This design was run with modified .lib files in place of the original ASAP7 PDK's. Gate delays, capacitances and power were changed (see the excerpt below), so these are not the results of the original ASAP7. The PDK's .lef, .gds and wire RC files are unchanged.

==> src/rtl/apb_manager_if.sv <==
// Command/response streams plus the APB requester-side pins of one apb_manager.
interface apb_manager_if #(
  parameter int AddrWidth = 32,
  parameter int DataWidth = 32
);
  logic                 cmdValid;
  logic                 cmdReady;
  logic [AddrWidth-1:0] cmdAddr;
  logic                 cmdWrite;
  logic [DataWidth-1:0] cmdWData;

  logic                 rspValid;
  logic                 rspReady;
  logic [DataWidth-1:0] rspRData;
  logic                 rspErr;
  logic                 rspTimeout;

  logic [AddrWidth-1:0] addr;
  logic [DataWidth-1:0] wData;
  logic                 write;
  logic                 sel;
  logic                 enable;
  logic [DataWidth-1:0] rData;
  logic                 subErr;
  logic                 readyOut;

  modport master (
    input  cmdValid, cmdAddr, cmdWrite, cmdWData, rspReady, rData, subErr, readyOut,
    output cmdReady, rspValid, rspRData, rspErr, rspTimeout, addr, wData, write, sel, enable
  );

  modport slave (
    output cmdValid, cmdAddr, cmdWrite, cmdWData, rspReady, rData, subErr, readyOut,
    input  cmdReady, rspValid, rspRData, rspErr, rspTimeout, addr, wData, write, sel, enable
  );
endinterface

==> src/rtl/apb_manager.sv <==
// APB requester: one valid/ready command becomes one SETUP/ACCESS transfer and one response.
// Latency: response valid 3 cycles after accept plus one cycle per readyOut-low ACCESS cycle.
// Backpressure: held response stalls cmdReady; a command can be taken on the response handshake.
module apb_manager #(
  parameter int AddrWidth     = 32,
  parameter int DataWidth     = 32,
  parameter int TimeoutCycles = 16,
  parameter int CntWidth      = 8
) (
  input  logic          clk,
  input  logic          nReset,
  apb_manager_if.master bus
);

  typedef enum logic [1:0] {IDLE, SETUP, ACCESS, RESP} state_t;

  localparam int TimeoutLast = (TimeoutCycles > 0) ? TimeoutCycles - 1 : 0;

  state_t              state;
  state_t              state_nxt;
  logic [CntWidth-1:0] wait_cnt;
  logic                accept;
  logic                done;
  logic                timeout;

  assign accept  = bus.cmdValid && bus.cmdReady;
  assign done    = (state == ACCESS) && bus.readyOut;
  // readyOut on the expiry edge takes priority, so timeout is qualified by !readyOut
  assign timeout = (TimeoutCycles > 0) && (state == ACCESS) && !bus.readyOut &&
                   (wait_cnt == CntWidth'(TimeoutLast));

  always_ff @(posedge clk or negedge nReset) begin
    if (!nReset) state <= IDLE;
    else         state <= state_nxt;
  end

  always_comb begin
    state_nxt = state;
    case (state)
      IDLE:    if (bus.cmdValid) state_nxt = SETUP;
      SETUP:   state_nxt = ACCESS;
      ACCESS:  if (done || timeout) state_nxt = RESP;
      RESP:    if (bus.rspReady) state_nxt = bus.cmdValid ? SETUP : IDLE;
      default: state_nxt = IDLE;
    endcase
  end

  // APB strobes decode straight from the state register, so reset drops them asynchronously
  always_comb begin
    bus.cmdReady = (state == IDLE) || ((state == RESP) && bus.rspReady);
    bus.sel      = (state == SETUP) || (state == ACCESS);
    bus.enable   = (state == ACCESS);
    bus.rspValid = (state == RESP);
  end

  always_ff @(posedge clk or negedge nReset) begin
    if (!nReset) begin
      bus.addr       <= {AddrWidth{1'b0}};
      bus.wData      <= {DataWidth{1'b0}};
      bus.write      <= 1'b0;
      bus.rspRData   <= {DataWidth{1'b0}};
      bus.rspErr     <= 1'b0;
      bus.rspTimeout <= 1'b0;
    end else begin
      if (accept) begin
        bus.addr  <= bus.cmdAddr;
        bus.write <= bus.cmdWrite;
        bus.wData <= bus.cmdWData;
      end
      if (done) begin
        bus.rspRData   <= bus.write ? {DataWidth{1'b0}} : bus.rData;
        bus.rspErr     <= bus.subErr;
        bus.rspTimeout <= 1'b0;
      end else if (timeout) begin
        bus.rspRData   <= {DataWidth{1'b0}};
        bus.rspErr     <= 1'b1;
        bus.rspTimeout <= 1'b1;
      end
    end
  end

  always_ff @(posedge clk or negedge nReset) begin
    if (!nReset)                                         wait_cnt <= '0;
    else if ((state == ACCESS) && !bus.readyOut && !timeout) wait_cnt <= wait_cnt + 1'b1;
    else                                                 wait_cnt <= '0;
  end

endmodule

==> src/flat_wrapper.sv <==
// flat-port wrapper written by rule: the top's interface ports become plain ports
module apb_manager_flat 
#(
  parameter int AddrWidth     = 32,
  parameter int DataWidth     = 32,
  parameter int TimeoutCycles = 16,
  parameter int CntWidth      = 8
)
  (clk, nReset, bus_cmdValid, bus_cmdAddr, bus_cmdWrite, bus_cmdWData, bus_rspReady, bus_rData, bus_subErr, bus_readyOut, bus_cmdReady, bus_rspValid, bus_rspRData, bus_rspErr, bus_rspTimeout, bus_addr, bus_wData, bus_write, bus_sel, bus_enable);
  apb_manager_if #(.AddrWidth(AddrWidth), .DataWidth(DataWidth)) bus_i ();
  input  logic clk;
  input  logic nReset;
  input wire logic [$bits(bus_i.cmdValid)-1:0] bus_cmdValid;
  input wire logic [$bits(bus_i.cmdAddr)-1:0] bus_cmdAddr;
  input wire logic [$bits(bus_i.cmdWrite)-1:0] bus_cmdWrite;
  input wire logic [$bits(bus_i.cmdWData)-1:0] bus_cmdWData;
  input wire logic [$bits(bus_i.rspReady)-1:0] bus_rspReady;
  input wire logic [$bits(bus_i.rData)-1:0] bus_rData;
  input wire logic [$bits(bus_i.subErr)-1:0] bus_subErr;
  input wire logic [$bits(bus_i.readyOut)-1:0] bus_readyOut;
  output wire logic [$bits(bus_i.cmdReady)-1:0] bus_cmdReady;
  output wire logic [$bits(bus_i.rspValid)-1:0] bus_rspValid;
  output wire logic [$bits(bus_i.rspRData)-1:0] bus_rspRData;
  output wire logic [$bits(bus_i.rspErr)-1:0] bus_rspErr;
  output wire logic [$bits(bus_i.rspTimeout)-1:0] bus_rspTimeout;
  output wire logic [$bits(bus_i.addr)-1:0] bus_addr;
  output wire logic [$bits(bus_i.wData)-1:0] bus_wData;
  output wire logic [$bits(bus_i.write)-1:0] bus_write;
  output wire logic [$bits(bus_i.sel)-1:0] bus_sel;
  output wire logic [$bits(bus_i.enable)-1:0] bus_enable;
  assign bus_i.cmdValid = bus_cmdValid;
  assign bus_i.cmdAddr = bus_cmdAddr;
  assign bus_i.cmdWrite = bus_cmdWrite;
  assign bus_i.cmdWData = bus_cmdWData;
  assign bus_i.rspReady = bus_rspReady;
  assign bus_i.rData = bus_rData;
  assign bus_i.subErr = bus_subErr;
  assign bus_i.readyOut = bus_readyOut;
  assign bus_cmdReady = bus_i.cmdReady;
  assign bus_rspValid = bus_i.rspValid;
  assign bus_rspRData = bus_i.rspRData;
  assign bus_rspErr = bus_i.rspErr;
  assign bus_rspTimeout = bus_i.rspTimeout;
  assign bus_addr = bus_i.addr;
  assign bus_wData = bus_i.wData;
  assign bus_write = bus_i.write;
  assign bus_sel = bus_i.sel;
  assign bus_enable = bus_i.enable;
  apb_manager #(.AddrWidth(AddrWidth), .DataWidth(DataWidth), .TimeoutCycles(TimeoutCycles), .CntWidth(CntWidth)) u_core (.clk(clk), .nReset(nReset), .bus(bus_i));
endmodule
==> config.mk <==
export PLATFORM = asap7
export DESIGN_NAME = apb_manager_flat
export DESIGN_NICKNAME = d
export VERILOG_FILES = /design/src/rtl/apb_manager_if.sv /design/src/rtl/apb_manager.sv /design/src/flat_wrapper.sv
export SDC_FILE = /design/constraint.sdc
export NUM_CORES = 1
export LEC_CHECK = 0
export BC_NLDM_LIB_FILES = /design/modified/asap7sc7p5t_AO_RVT_FF_nldm_211120.lib /design/modified/asap7sc7p5t_INVBUF_RVT_FF_nldm_220122.lib /design/modified/asap7sc7p5t_OA_RVT_FF_nldm_211120.lib /design/modified/asap7sc7p5t_SIMPLE_RVT_FF_nldm_211120.lib /design/modified/asap7sc7p5t_SEQ_RVT_FF_nldm_220123.lib
export BUFFER_PORTS_ARGS = -buffer_cell BUFx2_ASAP7_75t_R
export CORE_UTILIZATION = 52
export CORNER = BC
export CTS_BUF_LIST = BUFx2_ASAP7_75t_R
export CTS_CLUSTER_SIZE = 20
export DETAILED_ROUTE_END_ITERATION = 12
export HOLD_SLACK_MARGIN = 6.0
export PLACE_DENSITY_LB_ADDON = 0.08
export SYNTH_ARGS = -nofsm -noshare
export SYNTH_HDL_FRONTEND = slang
export SYNTH_SLANG_ARGS = --single-unit
==> constraint.sdc <==
# times in ps, capacitances in fF
create_clock -name clk -period 140 [get_ports clk]
set_input_delay 7 -clock clk [delete_from_list [all_inputs] [get_ports clk]]
set_output_delay 7 -clock clk [all_outputs]
set_load 5 [all_outputs]
==> asap7_excerpts/config.mk <==
# Excerpt of asap7/config.mk
# The design's config.mk overrides what is set with ?=.
export DONT_USE_CELLS          = *x1p*_ASAP7* *xp*_ASAP7*
export DONT_USE_CELLS          += SDF* ICG*
export IO_PLACER_H             ?= M4
export IO_PLACER_V             ?= M5
export MIN_ROUTING_LAYER       ?= M2
export MIN_CLK_ROUTING_LAYER   ?= M4
export MAX_ROUTING_LAYER       ?= M7
==> asap7_excerpts/tech.lef <==
# Excerpt of asap7/lef/asap7_tech_1x_201209.lef
LAYER M1
  TYPE ROUTING ;
  DIRECTION VERTICAL ;
  PITCH 0.036 ;
  WIDTH 0.018 ;
END M1
LAYER M2
  TYPE ROUTING ;
  DIRECTION HORIZONTAL ;
  WIDTH 0.018 ;
  PITCH 0.045 0.036 ;
END M2
LAYER M3
  TYPE ROUTING ;
  DIRECTION VERTICAL ;
  PITCH 0.036 ;
  WIDTH 0.018 ;
END M3
LAYER M4
  TYPE ROUTING ;
  DIRECTION HORIZONTAL ;
  PITCH 0.048 ;
  WIDTH 0.024 ;
END M4
LAYER M5
  TYPE ROUTING ;
  DIRECTION VERTICAL ;
  PITCH 0.048 ;
  WIDTH 0.024 ;
END M5
LAYER M6
  TYPE ROUTING ;
  DIRECTION HORIZONTAL ;
  PITCH 0.064 ;
  WIDTH 0.032 ;
END M6
LAYER M7
  TYPE ROUTING ;
  DIRECTION VERTICAL ;
  PITCH 0.064 ;
  WIDTH 0.032 ;
  TYPE ROUTING ;
  DIRECTION VERTICAL ;
END M7
# Excerpt of asap7/lef/asap7sc7p5t_28_R_1x_220121a.lef
SITE asap7sc7p5t
  CLASS CORE ;
  SIZE 0.054 BY 0.270 ;
END asap7sc7p5t
==> asap7_excerpts/setRC.tcl <==
# Excerpt of asap7/setRC.tcl
# kohm/um and fF/um, for estimates until the routed wires are extracted.
set_layer_rc -layer M2 -resistance 4.62311E-02 -capacitance 1.84542E-01
set_layer_rc -layer M3 -resistance 3.63251E-02 -capacitance 1.53955E-01
set_layer_rc -layer M4 -resistance 2.03083E-02 -capacitance 1.89434E-01
set_layer_rc -layer M5 -resistance 1.93005E-02 -capacitance 1.71593E-01
set_layer_rc -layer M6 -resistance 1.18619E-02 -capacitance 1.76146E-01
set_layer_rc -layer M7 -resistance 1.25311E-02 -capacitance 1.47030E-01
set_wire_rc -signal -resistance 3.23151E-02 -capacitance 1.73323E-01
set_wire_rc -clock -resistance 5.13971E-02 -capacitance 1.44549E-01
==> asap7_excerpts/modified/cells.lib <==
/* modified .lib (not the original values) */
/* Excerpt of the modified library that the flow read. It holds, for a selection of cell families,
   the type with the most total area after synthesis of the first run. It also covers part of the
   worst setup path after layout of the first run. Delay tables are given for some arcs of that
   path, cut to the rows and columns near its slews and loads. Where several tables fit an arc's
   edges, the slowest sets its delay; tables that set no delay on this path are left out. The other
   tables are samples, cut to their first index points. All files have the units and conditions of
   the first. Other cells, attributes and tables are omitted. */
/* /design/modified/asap7sc7p5t_AO_RVT_FF_nldm_211120.lib (modified) */
library (asap7sc7p5t_AO_RVT_FF_nldm_211120) {
  delay_model : table_lookup;
  capacitive_load_unit (1,ff);
  leakage_power_unit : "1pW";
  time_unit : "1ps";
  voltage_unit : "1V";
  nom_voltage : 0.77;
  lu_table_template (delay_template_7x7_x1) {
    variable_1 : input_net_transition;
    variable_2 : total_output_net_capacitance;
  }
  cell (AO21x1_ASAP7_75t_R) {
    area : 0.08748;
    pin (Y) {
      direction : output;
      function : "(A1 * A2) + (B)";
      timing () {
        related_pin : "B";
        timing_sense : positive_unate;
        timing_type : combinational;
        when : "(!A1 * A2)";
        cell_rise (delay_template_7x7_x1) {
          index_1 ("5, 10");
          index_2 ("0.72, 1.44");
          values ( \
            "8.37783, 10.1069", \
            "9.58376, 11.2901" \
          );
        }
      }
    }
    pin (A1) {
      direction : input;
      capacitance : 0.489806;
    }
    pin (A2) {
      direction : input;
      capacitance : 0.500997;
    }
    pin (B) {
      direction : input;
      capacitance : 0.501226;
    }
  }
  cell (AO21x2_ASAP7_75t_R) {
    area : 0.10206;
    pin (Y) {
      direction : output;
      function : "(A1 * A2) + (B)";
      timing () {
        related_pin : "A1";
        timing_sense : positive_unate;
        timing_type : combinational;
        cell_rise (delay_template_7x7_x1) {
          index_1 ("5, 10");
          index_2 ("2.88, 5.76");
          values ( \
            "14.1846, 17.7169", \
            "14.9347, 18.4623" \
          );
        }
      }
    }
    pin (A1) {
      direction : input;
      capacitance : 0.489512;
    }
    pin (A2) {
      direction : input;
      capacitance : 0.502091;
    }
    pin (B) {
      direction : input;
      capacitance : 0.502291;
    }
  }
  cell (AO32x1_ASAP7_75t_R) {
    area : 0.11664;
    leakage_power () {
      value : 79.4283;
    }
    pin (Y) {
      direction : output;
      function : "(A1 * A2 * A3) + (B1 * B2)";
    }
    pin (A1) {
      direction : input;
      capacitance : 0.439187;
    }
    pin (A2) {
      direction : input;
      capacitance : 0.371092;
    }
    pin (A3) {
      direction : input;
      capacitance : 0.408784;
    }
    pin (B1) {
      direction : input;
      capacitance : 0.383868;
    }
    pin (B2) {
      direction : input;
      capacitance : 0.35004;
    }
  }
}
/* /design/modified/asap7sc7p5t_INVBUF_RVT_FF_nldm_220122.lib (modified) */
library (asap7sc7p5t_INVBUF_RVT_FF_nldm_211120) {
  lu_table_template (delay_template_7x7_x1) {
    variable_1 : input_net_transition;
    variable_2 : total_output_net_capacitance;
  }
  power_lut_template (power_template_7x7_x1) {
    variable_1 : input_transition_time;
    variable_2 : total_output_net_capacitance;
  }
  cell (BUFx2_ASAP7_75t_R) {
    area : 0.0729;
    leakage_power () {
      value : 164.39;
    }
    pin (Y) {
      direction : output;
      function : "A";
      timing () {
        related_pin : "A";
        timing_sense : positive_unate;
        timing_type : combinational;
        cell_rise (delay_template_7x7_x1) {
          index_1 ("5, 10, 20");
          index_2 ("1.44, 2.88");
          values ( \
            "9.75308, 11.5108", \
            "10.925, 12.6782", \
            "13.0019, 14.7442" \
          );
        }
      }
    }
    pin (A) {
      direction : input;
      capacitance : 0.513567;
    }
  }
  cell (INVx1_ASAP7_75t_R) {
    area : 0.04374;
    leakage_power () {
      value : 37.5086;
    }
    pin (Y) {
      direction : output;
      function : "!A";
      timing () {
        related_pin : "A";
        timing_sense : negative_unate;
        timing_type : combinational;
        cell_rise (delay_template_7x7_x1) {
          index_1 ("5, 10, 20");
          index_2 ("0.72, 1.44");
          values ( \
            "3.86104, 5.32916", \
            "4.9598, 6.57931", \
            "6.51475, 8.66595" \
          );
        }
      }
      internal_power () {
        related_pin : "A";
        rise_power (power_template_7x7_x1) {
          index_1 ("5, 10, 20");
          index_2 ("0.72, 1.44");
          values ( \
            "0.19202, 0.197763", \
            "0.184883, 0.188339", \
            "0.187376, 0.188726" \
          );
        }
      }
    }
    pin (A) {
      direction : input;
      capacitance : 0.670042;
    }
  }
}
/* /design/modified/asap7sc7p5t_OA_RVT_FF_nldm_211120.lib (modified) */
library (asap7sc7p5t_OA_RVT_FF_nldm_211120) {
  lu_table_template (delay_template_7x7_x1) {
    variable_1 : input_net_transition;
    variable_2 : total_output_net_capacitance;
  }
  cell (OA21x2_ASAP7_75t_R) {
    area : 0.10206;
    leakage_power () {
      value : 182.325;
    }
    pin (Y) {
      direction : output;
      function : "(A1 * B) + (A2 * B)";
      timing () {
        related_pin : "A1";
        timing_sense : positive_unate;
        timing_type : combinational;
        cell_rise (delay_template_7x7_x1) {
          index_1 ("5, 10, 20");
          index_2 ("1.44, 2.88, 5.76");
          values ( \
            "14.6755, 17.05, 21.1172", \
            "16.0468, 18.4218, 22.4859", \
            "18.6759, 21.0265, 25.0823" \
          );
        }
      }
    }
    pin (A1) {
      direction : input;
      capacitance : 0.51942;
    }
    pin (A2) {
      direction : input;
      capacitance : 0.544732;
    }
    pin (B) {
      direction : input;
      capacitance : 0.53451;
    }
  }
}
/* /design/modified/asap7sc7p5t_SIMPLE_RVT_FF_nldm_211120.lib (modified) */
library (asap7sc7p5t_SIMPLE_RVT_FF_nldm_250407) {
  lu_table_template (delay_template_7x7) {
    variable_1 : input_net_transition;
    variable_2 : total_output_net_capacitance;
  }
  power_lut_template (power_template_7x7) {
    variable_1 : input_transition_time;
    variable_2 : total_output_net_capacitance;
  }
  cell (AND3x1_ASAP7_75t_R) {
    area : 0.08748;
    cell_leakage_power : 96.0786;
    leakage_power () {
      value : 96.0786;
    }
    pin (Y) {
      direction : output;
      function : "(A * B * C)";
      timing () {
        related_pin : "C";
        timing_sense : positive_unate;
        timing_type : combinational;
        cell_rise (delay_template_7x7) {
          index_1 ("20, 40, 80");
          index_2 ("0.72, 1.44");
          values ( \
            "16.5323, 18.8021", \
            "18.0348, 20.3681", \
            "20.3619, 22.7561" \
          );
        }
      }
      internal_power () {
        related_pin : "C";
        rise_power (power_template_7x7) {
          index_1 ("5, 10");
          index_2 ("0.72, 1.44");
          values ( \
            "0.325912, 0.334763", \
            "0.316302, 0.325058" \
          );
        }
      }
    }
    pin (A) {
      direction : input;
      capacitance : 0.646789;
    }
    pin (B) {
      direction : input;
      capacitance : 0.606323;
    }
    pin (C) {
      direction : input;
      capacitance : 0.638963;
    }
  }
  cell (NAND2x1_ASAP7_75t_R) {
    area : 0.08748;
    cell_leakage_power : 75.2135;
    leakage_power () {
      value : 75.2135;
    }
    pin (Y) {
      direction : output;
      function : "(!A) + (!B)";
      timing () {
        related_pin : "A";
        timing_sense : negative_unate;
        timing_type : combinational;
        cell_rise (delay_template_7x7) {
          index_1 ("5, 10");
          index_2 ("0.72, 1.44, 2.88");
          values ( \
            "5.66111, 7.12276, 9.96399", \
            "6.85761, 8.32799, 11.1886" \
          );
        }
      }
    }
    pin (A) {
      direction : input;
      capacitance : 1.21925;
    }
    pin (B) {
      direction : input;
      capacitance : 1.22102;
    }
  }
  cell (NOR2x1_ASAP7_75t_R) {
    area : 0.08748;
    cell_leakage_power : 88.9934;
    leakage_power () {
      value : 88.9934;
    }
    pin (Y) {
      direction : output;
      function : "(!A * !B)";
    }
    pin (A) {
      direction : input;
      capacitance : 1.1766;
    }
    pin (B) {
      direction : input;
      capacitance : 1.19253;
    }
  }
  cell (NOR2x2_ASAP7_75t_R) {
    area : 0.1458;
    pin (Y) {
      direction : output;
      function : "(!A * !B)";
      timing () {
        related_pin : "B";
        timing_sense : negative_unate;
        timing_type : combinational;
        cell_rise (delay_template_7x7) {
          index_1 ("5, 10");
          index_2 ("1.44, 2.88");
          values ( \
            "5.17664, 6.85908", \
            "6.3583, 8.14258" \
          );
        }
      }
    }
    pin (A) {
      direction : input;
      capacitance : 2.27697;
    }
    pin (B) {
      direction : input;
      capacitance : 2.40471;
    }
  }
  cell (OR3x1_ASAP7_75t_R) {
    area : 0.08748;
    cell_leakage_power : 125.956;
    leakage_power () {
      value : 125.956;
    }
    pin (Y) {
      direction : output;
      function : "(A) + (B) + (C)";
      timing () {
        related_pin : "A";
        timing_sense : positive_unate;
        timing_type : combinational;
        cell_rise (delay_template_7x7) {
          index_1 ("5, 10");
          index_2 ("0.72, 1.44, 2.88");
          values ( \
            "6.09117, 7.36032, 9.73914", \
            "6.94924, 8.21999, 10.6034" \
          );
        }
      }
    }
    pin (A) {
      direction : input;
      capacitance : 0.483734;
    }
    pin (B) {
      direction : input;
      capacitance : 0.453758;
    }
    pin (C) {
      direction : input;
      capacitance : 0.478238;
    }
  }
  cell (TIEHIx1_ASAP7_75t_R) {
    area : 0.04374;
    cell_leakage_power : 1.6605;
    leakage_power () {
      value : 1.6605;
    }
    pin (H) {
      direction : output;
      function : "1";
    }
  }
  cell (XOR2x2_ASAP7_75t_R) {
    area : 0.16038;
    cell_leakage_power : 266.547;
    leakage_power () {
      value : 266.547;
    }
    pin (Y) {
      direction : output;
      function : "(A * !B) + (!A * B)";
      timing () {
        related_pin : "A";
        timing_sense : non_unate;
        timing_type : combinational;
        cell_rise (delay_template_7x7) {
          index_1 ("5, 10");
          index_2 ("1.44, 2.88");
          values ( \
            "21.8279, 24.2709", \
            "23.2145, 25.6613" \
          );
        }
      }
    }
    pin (A) {
      direction : input;
      capacitance : 0.946035;
    }
    pin (B) {
      direction : input;
      capacitance : 1.02765;
    }
  }
}
/* /design/modified/asap7sc7p5t_SEQ_RVT_FF_nldm_220123.lib (modified) */
library (asap7sc7p5t_SEQ_RVT_FF_nldm_220123) {
  lu_table_template (delay_template_7x7) {
    variable_1 : input_net_transition;
    variable_2 : total_output_net_capacitance;
  }
  power_lut_template (passive_power_template_7x1) {
    variable_1 : input_transition_time;
  }
  cell (DFFASRHQNx1_ASAP7_75t_R) {
    area : 0.37908;
    leakage_power () {
      value : 329.861;
    }
    pin (QN) {
      direction : output;
      function : "IQN";
      timing () {
        related_pin : "CLK";
        timing_sense : non_unate;
        timing_type : rising_edge;
        cell_fall (delay_template_7x7) {
          index_1 ("20, 40");
          index_2 ("1.44, 2.88, 5.76");
          values ( \
            "26.4166, 30.1485, 35.8307", \
            "28.8632, 32.5897, 38.2765" \
          );
        }
      }
    }
    pin (CLK) {
      direction : input;
      capacitance : 0.4629;
      internal_power () {
        when : "(!D * !RESETN * !SETN * !QN)";
        rise_power (passive_power_template_7x1) {
          index_1 ("5, 10, 20");
          values ( \
            "0.371295, 0.365923, 0.360719" \
          );
        }
      }
    }
    pin (D) {
      direction : input;
      capacitance : 0.573555;
    }
    pin (RESETN) {
      direction : input;
      capacitance : 0.738676;
    }
    pin (SETN) {
      direction : input;
      capacitance : 1.0713;
    }
    ff (IQN,IQNN) {
      clear : "!SETN";
      clocked_on : "CLK";
      next_state : "!D";
      preset : "!RESETN";
    }
  }
}
Results with the modified .lib:
* Cells and area after synthesis of the first run, for the excerpt's cell types *
instances and area
  library cell                   number  area (um2)
  DFFASRHQNx1                    109     41.320
  AND3x1                         68      5.949
  INVx1                          105     4.593
  AO32x1                         32      3.732
  BUFx2                          49      3.572
  AO21x1                         39      3.412
  AO21x2                         27      2.756
  OA21x2                         5       0.510
  XOR2x2                         3       0.481
  OR3x1                          5       0.437
  NAND2x1                        4       0.350
  NOR2x1                         2       0.175
  NOR2x2                         1       0.146
  TIEHIx1                        1       0.044
  types not in the excerpt (16)  34      4.228
  total                          484     71.704

* Worst setup path after layout of the first run, arc by arc *
With extracted wires. A load is pins plus wire; the timer also models wire resistance, so a delay can differ from the table's value at that load.

launch
  path type = reg2reg
  launch clock arrival = 36.7 ps

arcs
  library cell  pins       transitions   input wire delay (ps)  input slew (ps)  fanout  load (fF)  arc delay (ps)
  DFFASRHQNx1   CLK to QN  rise to fall  0.0                    27.3             3       3.14       31.4
  BUFx6f        A to Y     fall to fall  0.2                    17.0             1       2.60       11.6
  NOR2x2        B to Y     fall to rise  0.3                    4.6              2       1.46       5.1
  AO21x2        A1 to Y    rise to rise  0.1                    6.5              2       3.29       14.7
  BUFx3         A to Y     rise to rise  0.4                    11.6             4       4.38       12.6
  BUFx4f        A to Y     rise to rise  0.2                    9.4              19      15.27      14.7
  AND3x1        C to Y     rise to rise  5.2                    26.7             1       0.69       16.9
  BUFx2         A to Y     rise to rise  0.1                    8.0              1       0.63       9.4
  AO21x1        B to Y     rise to rise  0.0                    4.0              1       0.76       8.2

end of the path
  arrival = 168.0 ps
  required time = 168.1 ps
  path slack = 0.1 ps

Results with the modified .lib:
==> results of run 1 <==
==> kinds of logic (layout without fill, tap and decap cells) <==
logic type | after synthesis | after routing | share of synthesized area
other | 1 | 109 | 0.0006100
flip-flops | 109 | 109 | 0.5763
XOR/XNOR | 3 | 3 | 0.006710
AO/OA/AOI/OAI | 109 | 109 | 0.1566
AND/OR/NAND/NOR | 93 | 93 | 0.1183
buffers and inverters | 169 | 685 | 0.1415
==> power groups by stage <==
stage / clock (mW) / sequential (mW) / combinational, mW
2_1_floorplan: 0 / 2.18 / 2.63
3_3_place_gp: 0 / 2.20 / 3.22
3_5_place_dp: 0 / 2.21 / 3.23
4_1_cts: 0.518 / 2.16 / 3.75
5_1_grt: 0.554 / 2.19 / 4.19
6_report: 0.523 / 2.17 / 4.08
==> worst max-delay path, cell delays in order, from the launching register on <==
cell and delay [ps]:
DFFASRHQNx1 31, BUFx6f 12, NOR2x2 5, AO21x2 15, BUFx3 13, BUFx4f 15
AND3x1 17, BUFx2 9, AO21x1 8
==> final cells by class <==
type	count	area, um^2	share of cell area
timing repair buffer	564	42.33	0.3621
tie	109	4.768	0.04079
sequential	109	41.32	0.3535
inverter	105	4.607	0.03942
clock buffer	9	0.6561	0.005613
multi-input combinational	205	20.21	0.1729
tap	86	2.508	0.02145
clock inverter	7	0.4957	0.004241
==> layer usage <==
layer  up-vias  share of wire  GRT usage
M1        2671              -          -
M2        3784           0.29     0.2490
M3         786           0.52     0.2287
M4         138           0.14    0.04537
M5           0          0.055    0.05323
M6           0              0          0
M7           -              0          0
==> cell usage in the layout (no fill, tap or decap), types with 5 or more instances in the layout <==
cell and count:
DFFASRHQNx1 109, BUFx3 13, AND3x1 68, OA21x2 5, BUFx2 548, BUFx6f 7, INVx1 105, AO32x1 32
AND2x2 6, OR3x1 5, AO21x2 28, TIEHIx1 109, AO21x1 38
==> final timing paths <==
kind | startpoint | endpoint | slack, ps | depth (start not counted)
worst max register to register | u_core.state[0] | u_core.bus.wData[23] | 0.1 | 8
worst max-delay path | u_core.state[0] | u_core.bus.wData[23] | 0.1 | 8
min in group clk | bus_rspReady | u_core.state[0] | 10 | 5
worst min-delay path | nReset | u_core.bus.addr[3] | 9 | 5
max in group asynchronous | nReset | u_core.bus.rspRData[31] | 106 | 5
worst min register to register | u_core.bus.wData[4] | u_core.bus.wData[4] | 31 | 2
==> flip-flops by register name, indices dropped and copies added (netlist names) <==
| register | count |
|---|---|
| u_core.bus.addr | 32 |
| u_core.bus.rspErr | 1 |
| u_core.bus.rspRData | 32 |
| u_core.bus.rspTimeout | 1 |
| u_core.bus.wData | 32 |
| u_core.bus.write | 1 |
| u_core.state | 2 |
| u_core.wait_cnt | 8 |
==> repair_timing <==
action / CTS / global route
setup endpoints to repair: 1 / 36
cloned: 1 / 0
setup buffers: 3 / 3
resized for setup: 9 / 6
pin swaps: 0 / 2
hold buffers: 172 / 164
hold endpoints to repair: 193 / 77
==> flow_summary_export.csv, run 1 <==
group,metric,value,unit
logic_synthesis,synthTopCellsByCount,"DFFASRHQNx1, INVx1, AND3x1, BUFx2, AO21x1",
clock_network,clkTransAtPathRegs,28,ps
sta,post-route-period-util,0.9989,
placement,placed_cell_area,90.02,um^2
logic_synthesis,synth_top_cell_by_area,"DFFASRHQNx1",
logic_synthesis,synth_area_leaders,"DFFASRHQNx1, AND3x1, INVx1",
sta,setup-tns-final,0,ps
sta,final_hold_viol_count,0,
min_path,hold_class,"in -> async",
logic_synthesis,yosysUniqueCellTypes,30,
run_status,status,"completed",
clock_network,cts_made_buffers,9,
power,power_density,57990,mW/mm^2
logic_synthesis,yosysMostFrequentCell,"DFFASRHQNx1",
logic_synthesis,synth.top_cell.area_share,0.5763,
logic_synthesis,synth-seq-cells,109,
grt,grt_pass1_vias,6019,
detailed_routing,wl_m4,305,um
layout,drive_above_1_share,0.5668,
worst_setup_path,cp.arrival,168,ps
grt,grt_max_degree,48,
layout,final_util,0.8632,
sta,hold_slack,9.413,ps
detailed_routing,routedWlPerCell,1.874,um
placement,place_ws,11.08,ps
detailed_routing,dr_total_vias,7379,
detailed_routing,drtPass1Iterations,4,
clock_network,clkLatencyLatePin,38,ps
layout,fin_cells,1194,
power,intPower,4.238,mW
die,rows,43,
grt,grt_overflow,0,
detailed_routing,wl_m3,1165,um
die,ios,206,
sta,setup_ws,0.1492,ps
logic_synthesis,synthCells,484,
die,die_area,188.8,um^2
placement,port_buffers,205,
logic_synthesis,async_flop_share,1.000,
power,combPwrFrac,0.603,
logic_synthesis,yosysWarnings,1,
placement,dp_cells,835,
sta,finalMaxSlewViolations,0,
layout,syn2layout_area_growth,63.01,%
clock_network,cts-htree-levels,3,
layout,nets,1206,
power,leakagePower,91.70,nW
sta,fin_crit,139.9,ps
power,switching_share,0.3747,
grt,grt_usage,0.1164,
worst_setup_path,path_max_fanout,19,
die,start_util,0.5295,
power,clkPwrFrac,0.077,
layout,stdcell_area,116.9,um^2
layout,insertedDiodeCount,0,
worst_setup_path,setup.worst_path.start_class,"flop",
power,seq_power_share,0.320,
power,p_switching,2.540,mW
sta,fin_skew,3.739,ps
placement,place_congestion,0.5846,
logic_synthesis,syn_area,71.70,um^2
power,fin_total_pwr,6.778,mW
worst_setup_path,crit_required,168,ps
detailed_routing,drtIter0Drc,152,
die,core,135.4,um^2
detailed_routing,wl_m2,642,um
detailed_routing,ant_nets,0,
sta,slew_headroom,0.8283,
worst_setup_path,end_kind,"flop",
sta,setup_viol,0,
detailed_routing,routed_via_density,6.180,
detailed_routing,drc_errors,0,
clock_network,cts_tree,"done",
sta,tightest_slew,54.96,ps
worst_setup_path,path_class,"reg -> reg",
layout,nFillCells,488,
clock_network,cts_root_buffer,"BUFx2",
sta,fmax,7.150,GHz
power,ir_drop,23.26,mV
die,die_w,13.74,um
grt,grt_pass1_wl,2871,um
logic_synthesis,synth_ff_type,"DFFASRHQNx1",
detailed_routing,finalWirelength,2237,um
placement,dp_hpwl,1181,um
clock_network,cts_buffer_depth,2,
sta,rsz0062_at_grt,"true",
clock_network,clock_sinks,109,
flow_run,maxCapViolCount,0,
logic_synthesis,synth_seq_area_share,0.5763,
die,die_h,13.74,um
logic_synthesis,synth_area_per_cell,0.1481,um^2
Note: power is estimated with default switching activity, not from simulation.
==> inputs of run 2 (changes only) <==
CAP_MARGIN = 10   (was not set)
CTS_BUF_LIST = BUFx4_ASAP7_75t_R BUFx8_ASAP7_75t_R   (was BUFx2_ASAP7_75t_R)
Results with the modified .lib:
==> run 2 against run 1 <==
The run now ends with setup timing unresolved. Count of clock-buffer cells in the layout grew 1. Via count shrank 4.1%. Routed wire length shrank 5.9%. Utilization shrank 2.6 points. Sequential power is essentially flat. Register-to-register slack is essentially flat. Sequential share of layout area grew 1.1 points. Worst setup slack lost 0.90 ps. Combinational power shrank 4%. Hold slack lost 2.4 ps. Fmax shrank 0.64%. Global-route usage grew 0.15 points. Largest cell class is now registers. Largest power group unchanged.
==> flow_summary_export.csv, run 2 (synthesis results as in run 1) <==
group,metric,value,unit
layout,nFillCells,550,
power,power_density,59660,mW/mm^2
die,ios,206,
run_status,violations,"setup timing",
placement,dp_hpwl,1181,um
sta,final_hold_viol_count,0,
worst_setup_path,crit_required,168,ps
clock_network,cts-htree-levels,3,
grt,grt_pass1_vias,6038,
die,start_util,0.5295,
grt,grt_pass1_wl,2901,um
power,ir_drop,23.32,mV
worst_setup_path,r2r-start,"u_core.state[0]",
layout,insertedDiodeCount,0,
placement,place_ws,11.08,ps
die,die_area,188.8,um^2
detailed_routing,drtIter0Drc,161,
placement,place_congestion,0.5846,
sta,fin_crit,140.8,ps
run_status,status,"complete, but fails checks",
layout,nets,1154,
worst_setup_path,path_max_fanout,19,
clock_network,cts_made_buffers,9,
detailed_routing,wl_m3,1064,um
worst_setup_path,path_class,"reg -> reg",
sta,post-route-period-util,1.005,
worst_setup_path,setup.worst_path.start_class,"flop",
detailed_routing,drc_errors,0,
power,fin_total_pwr,6.766,mW
clock_network,clkTransAtPathRegs,17,ps
layout,reg_top3,"u_core.bus.addr x32, u_core.bus.rspRData x32, u_core.bus.wData x32",
detailed_routing,routedWlPerCell,1.844,um
grt,grt_max_degree,48,
layout,final_util,0.8375,
layout,final_common_cell,"BUFx2",
worst_setup_path,end_kind,"flop",
detailed_routing,wl_m2,632,um
clock_network,clkLatencyLatePin,37,ps
clock_network,cts_buffer_depth,2,
die,core,135.4,um^2
layout,stdcell_area,113.4,um^2
min_path,hold_class,"in -> reg",
die,die_h,13.74,um
detailed_routing,wl_m4,294,um
clock_network,clock_sinks,109,
sta,finalMaxSlewViolations,0,
worst_setup_path,cp.arrival,168,ps
sta,slew_headroom,0.8392,
flow_run,maxCapViolCount,0,
detailed_routing,ant_nets,0,
layout,layout_common_cells,"BUFx2, DFFASRHQNx1, TIEHIx1",
die,rows,43,
detailed_routing,routed_via_density,6.194,
grt,grt_usage,0.1179,
worst_setup_path,worstSetupStartpoint,"u_core.state[0]",
detailed_routing,drtPass1Iterations,4,
sta,tightest_slew,51.46,ps
sta,rsz0062_at_grt,"true",
sta,setup_viol,1,
placement,placed_cell_area,90.02,um^2
layout,syn2layout_area_growth,58.18,%
detailed_routing,finalWirelength,2106,um
sta,hold_slack,7.052,ps
layout,drive_above_1_share,0.5464,
grt,grt_overflow,0,
detailed_routing,dr_total_vias,7073,
sta,setup_ws,-0.7520,ps
min_path,worstHoldStart,"bus_cmdValid",
detailed_routing,highest_layer,"M5",
sta,fmax,7.105,GHz
clock_network,cts_root_buffer,"BUFx4",
placement,port_buffers,205,
power,leakagePower,87.66,nW
sta,fin_skew,3.020,ps
clock_network,cts_tree,"done",
die,die_w,13.74,um
-- run 2: cell count changes in the layout (fill, tap and decap cells not counted), sizes merged --
cell,delta
INV,-1
NAND2,+1
BUF,-52
-- run 2: path summary, 6_finish.rpt --
check | end | slack, ps | depth (start not counted)
setup / recovery | u_core.bus.wData[19] | -0.8 | 8
hold / removal | u_core.bus.write | 7 | 3
setup reg to reg | u_core.bus.wData[19] | -0.8 | 8
hold reg to reg | u_core.bus.wData[13] | 31 | 2
max in group asynchronous | u_core.bus.rspRData[31] | 104 | 5
min in group asynchronous | u_core.bus.addr[3] | 12 | 5
-- run 2: per-layer routing --
metal / global-route usage / vias to the layer above
M3: 0.2330 / 718
M2: 0.2475 / 3661
M7: 0 / -
M6: 0 / 0
M4: 0.04807 / 126
M1: - / 2568
M5: 0.05518 / 0
-- run 2: worst max-delay path, cell delays in order (launching register included) --
cell         delay [ps]
DFFASRHQNx1          30
BUFx6f               12
NOR2x2                5
AO21x2               13
BUFx3                12
BUFx3                17
AND3x1               18
BUFx2                10
AO21x1                8
-- run 2: per-stage QoR --
| stage | cells | TNS [ps] |
|---|---|---|
| after global placement | 835 | 0 |
| final | 1142 | -0.7520 |
| after global routing | 1142 | -10.66 |
| after floorplan | 592 | 0 |
| after detailed placement | 835 | 0 |
| after CTS | 1027 | 0 |
-- run 2: where the power goes --
part           switching (mW)  internal (mW)  total [mW]  leakage (nW)
clock network           0.369          0.293       0.662          1.94
logic                    1.96           1.97        3.93          64.6
registers               0.170           2.00        2.17          21.1
-- run 2: cell type report --
| type | count | area [um^2] | area share |
|---|---|---|---|
| sequential | 109 | 41.32 | 0.3643 |
| timing repair buffer | 511 | 38.32 | 0.3378 |
| multi-input combinational | 206 | 20.35 | 0.1795 |
| tie | 109 | 4.768 | 0.04204 |
| inverter | 105 | 4.607 | 0.04062 |
| tap | 86 | 2.508 | 0.02211 |
| clock buffer | 10 | 1.094 | 0.009641 |
| clock inverter | 6 | 0.4520 | 0.003985 |
-- run 2: repair_timing --
action | in CTS | in global routing
gates cloned | 1 | 1
resized for setup | 7 | 5
pin swaps | 0 | 2
hold endpoints to repair | 139 | 57
hold buffers | 172 | 113
setup buffers | 3 | 1
endpoints found under the setup margin | 1 | 28
==> inputs of run 3 (changes only) <==
ABC_AREA = 1   (was not set)
CORE_UTILIZATION = 54   (was 52)
PLACE_DENSITY = 0.84   (was not set)
PLACE_DENSITY_LB_ADDON = not set   (was 0.08)
Results with the modified .lib:
==> run 3 against run 2 <==
Synthesized cell count grew 26%. Synthesized area grew 13%. Worst setup slack gained 4.9 ps. The flow now finishes without violations. Fmax grew 3.6%. Non-clock buffer count grew 15. Via count grew 17%. Sequential power grew 12%. Clock power grew 11%. Global-route usage grew 1.7 points. Design area grew 10%.
==> flow_summary_export.csv, run 3 <==
group,metric,value,unit
clock_network,cts_buffer_depth,2,
worst_setup_path,r2r-start,"u_core.state[0]",
detailed_routing,dr_total_vias,8271,
sta,fin_skew,2.516,ps
grt,grt_pass1_vias,7380,
logic_synthesis,syn_area,81.09,um^2
sta,slew_headroom,0.6398,
worst_setup_path,worstSetupStartpoint,"u_core.state[0]",
run_status,status,"completed",
placement,place_congestion,0.5667,
die,die_h,14.25,um
min_path,hold_class,"in -> async",
placement,dp_hpwl,1294,um
logic_synthesis,yosysMostFrequentCell,"INVx1",
logic_synthesis,synth_area_per_cell,0.1329,um^2
layout,final_util,0.8439,
power,leakagePower,96.99,nW
logic_synthesis,synthCells,610,
logic_synthesis,yosysWarnings,1,
layout,syn2layout_area_growth,54.30,%
power,power_density,56510,mW/mm^2
layout,nets,1310,
die,core,148.3,um^2
sta,fin_crit,135.9,ps
clock_network,cts_tree,"done",
detailed_routing,routedWlPerCell,1.955,um
sta,tightest_slew,115.3,ps
clock_network,clock_sinks,109,
worst_setup_path,cp.arrival,129,ps
sta,final_hold_viol_count,0,
die,die_w,14.25,um
power,fin_total_pwr,7.071,mW
layout,layout_common_cells,"BUFx2, INVx1, DFFASRHQNx1, TIEHIx1, OAI21x1",
logic_synthesis,yosysUniqueCellTypes,22,
layout,insertedDiodeCount,0,
sta,finalMaxSlewViolations,0,
flow_run,maxCapViolCount,0,
die,die_area,203.2,um^2
logic_synthesis,synth-seq-cells,109,
worst_setup_path,path_max_fanout,3,
layout,reg_top3,"u_core.bus.addr x32, u_core.bus.rspRData x32, u_core.bus.wData x32",
sta,setup_viol,0,
detailed_routing,drtPass1Iterations,4,
grt,grt_pass1_wl,3588,um
worst_setup_path,crit_required,133,ps
grt,grt_overflow,0,
detailed_routing,drtIter0Drc,210,
placement,placed_cell_area,101.1,um^2
logic_synthesis,synth_top_cell_by_area,"DFFASRHQNx1",
clock_network,cts_root_buffer,"BUFx4",
layout,stdcell_area,125.1,um^2
worst_setup_path,end_kind,"output pin",
logic_synthesis,synth_area_leaders,"DFFASRHQNx1, OAI21x1, INVx1",
detailed_routing,drc_errors,0,
die,rows,45,
detailed_routing,routed_via_density,6.353,
grt,grt_usage,0.1347,
clock_network,cts-htree-levels,3,
layout,drive_above_1_share,0.4563,
layout,final_common_cell,"BUFx2",
detailed_routing,ant_nets,0,
detailed_routing,finalWirelength,2546,um
worst_setup_path,setup.worst_path.start_class,"flop",
logic_synthesis,synthTopCellsByCount,"INVx1, DFFASRHQNx1, OAI21x1, OR4x1, BUFx2",
logic_synthesis,async_flop_share,1.000,
sta,post-route-period-util,0.9704,
power,ir_drop,18.19,mV
die,start_util,0.5469,
clock_network,clkLatencyLatePin,36,ps
logic_synthesis,synth.top_cell.area_share,0.5095,
clock_network,clkTransAtPathRegs,17,ps
worst_setup_path,path_class,"reg -> out",
logic_synthesis,synth_ff_type,"DFFASRHQNx1",
clock_network,cts_made_buffers,9,
placement,port_buffers,205,
die,ios,206,
grt,grt_max_degree,67,
sta,fmax,7.361,GHz
logic_synthesis,synth_seq_area_share,0.5095,
## run 3: cell type report
type | instances | area [um^2]
multi-input combinational | 242 | 26.52
tap | 90 | 2.624
tie | 109 | 4.768
inverter | 210 | 9.185
sequential | 109 | 41.32
clock inverter | 3 | 0.2333
timing repair buffer | 526 | 39.00
fill | 525 | 23.15
clock buffer | 13 | 1.473
## run 3: kinds of logic (layout without fill, tap and decap cells)
family	Yosys count	count (layout)	share of synthesized area
other cells	1	109	0.0005394
compound gates	109	109	0.1570
xor+xnor	2	2	0.004135
buf+inv	258	752	0.1629
simple gates	131	131	0.1659
flops	109	109	0.5095
## run 3: power by group
part / switching [mW] / internal (mW)
logic: 2.27 / 1.62
registers: 0.409 / 2.03
clock network: 0.361 / 0.374
total: 3.04 / 4.03
## run 3: routing by layer
layer	vias to the layer above	global-route usage	routed length (um)	share of wire
M7	-	0	3	0.0012
M6	2	0	0	0
M5	2	0.05640	168	0.066
M4	176	0.03824	312	0.12
M3	820	0.2968	1369	0.54
M2	4264	0.2646	691	0.27
M1	3007	-	-	-
## run 3: worst paths after layout
kind	cells past startpoint	end	slack [ps]
setup / recovery	6	bus_cmdReady	4
hold / removal	5	u_core.bus.wData[24]	8
setup reg to reg	7	u_core.bus.wData[17]	10
hold reg to reg	1	u_core.bus.rspRData[13]	23
max in group asynchronous	5	u_core.bus.rspRData[28]	94
min in group clk	6	u_core.bus.rspErr	10
## run 3: critical path, stage by stage, from the launching register on
cell	delay (ps)
DFFASRHQNx1	28
BUFx3	12
NOR2x1	8
BUFx2	11
OR2x2	12
INVx1	6
BUFx2	14
## run 3: timing repair
action	CTS	global route
gates resized for setup	2	3
setup endpoints to repair	1	1
hold endpoints to repair	217	150
setup buffers	2	0
hold buffers	201	102
## run 3: metrics by stage
step | std cells | TNS, ps | hold slack [ps] | worst slack (ps)
final | 1302 | 0 | 7.943 | 4.145
after global routing | 1302 | -1.735 | 6.693 | -1.160
after CTS | 1200 | 0 | -14.92 | 1.175
after detailed placement | 981 | 0 | 22.77 | 20.80
after global placement | 981 | 0 | 22.57 | 23.01
after floorplan | 718 | 0 | -2.973 | 23.86
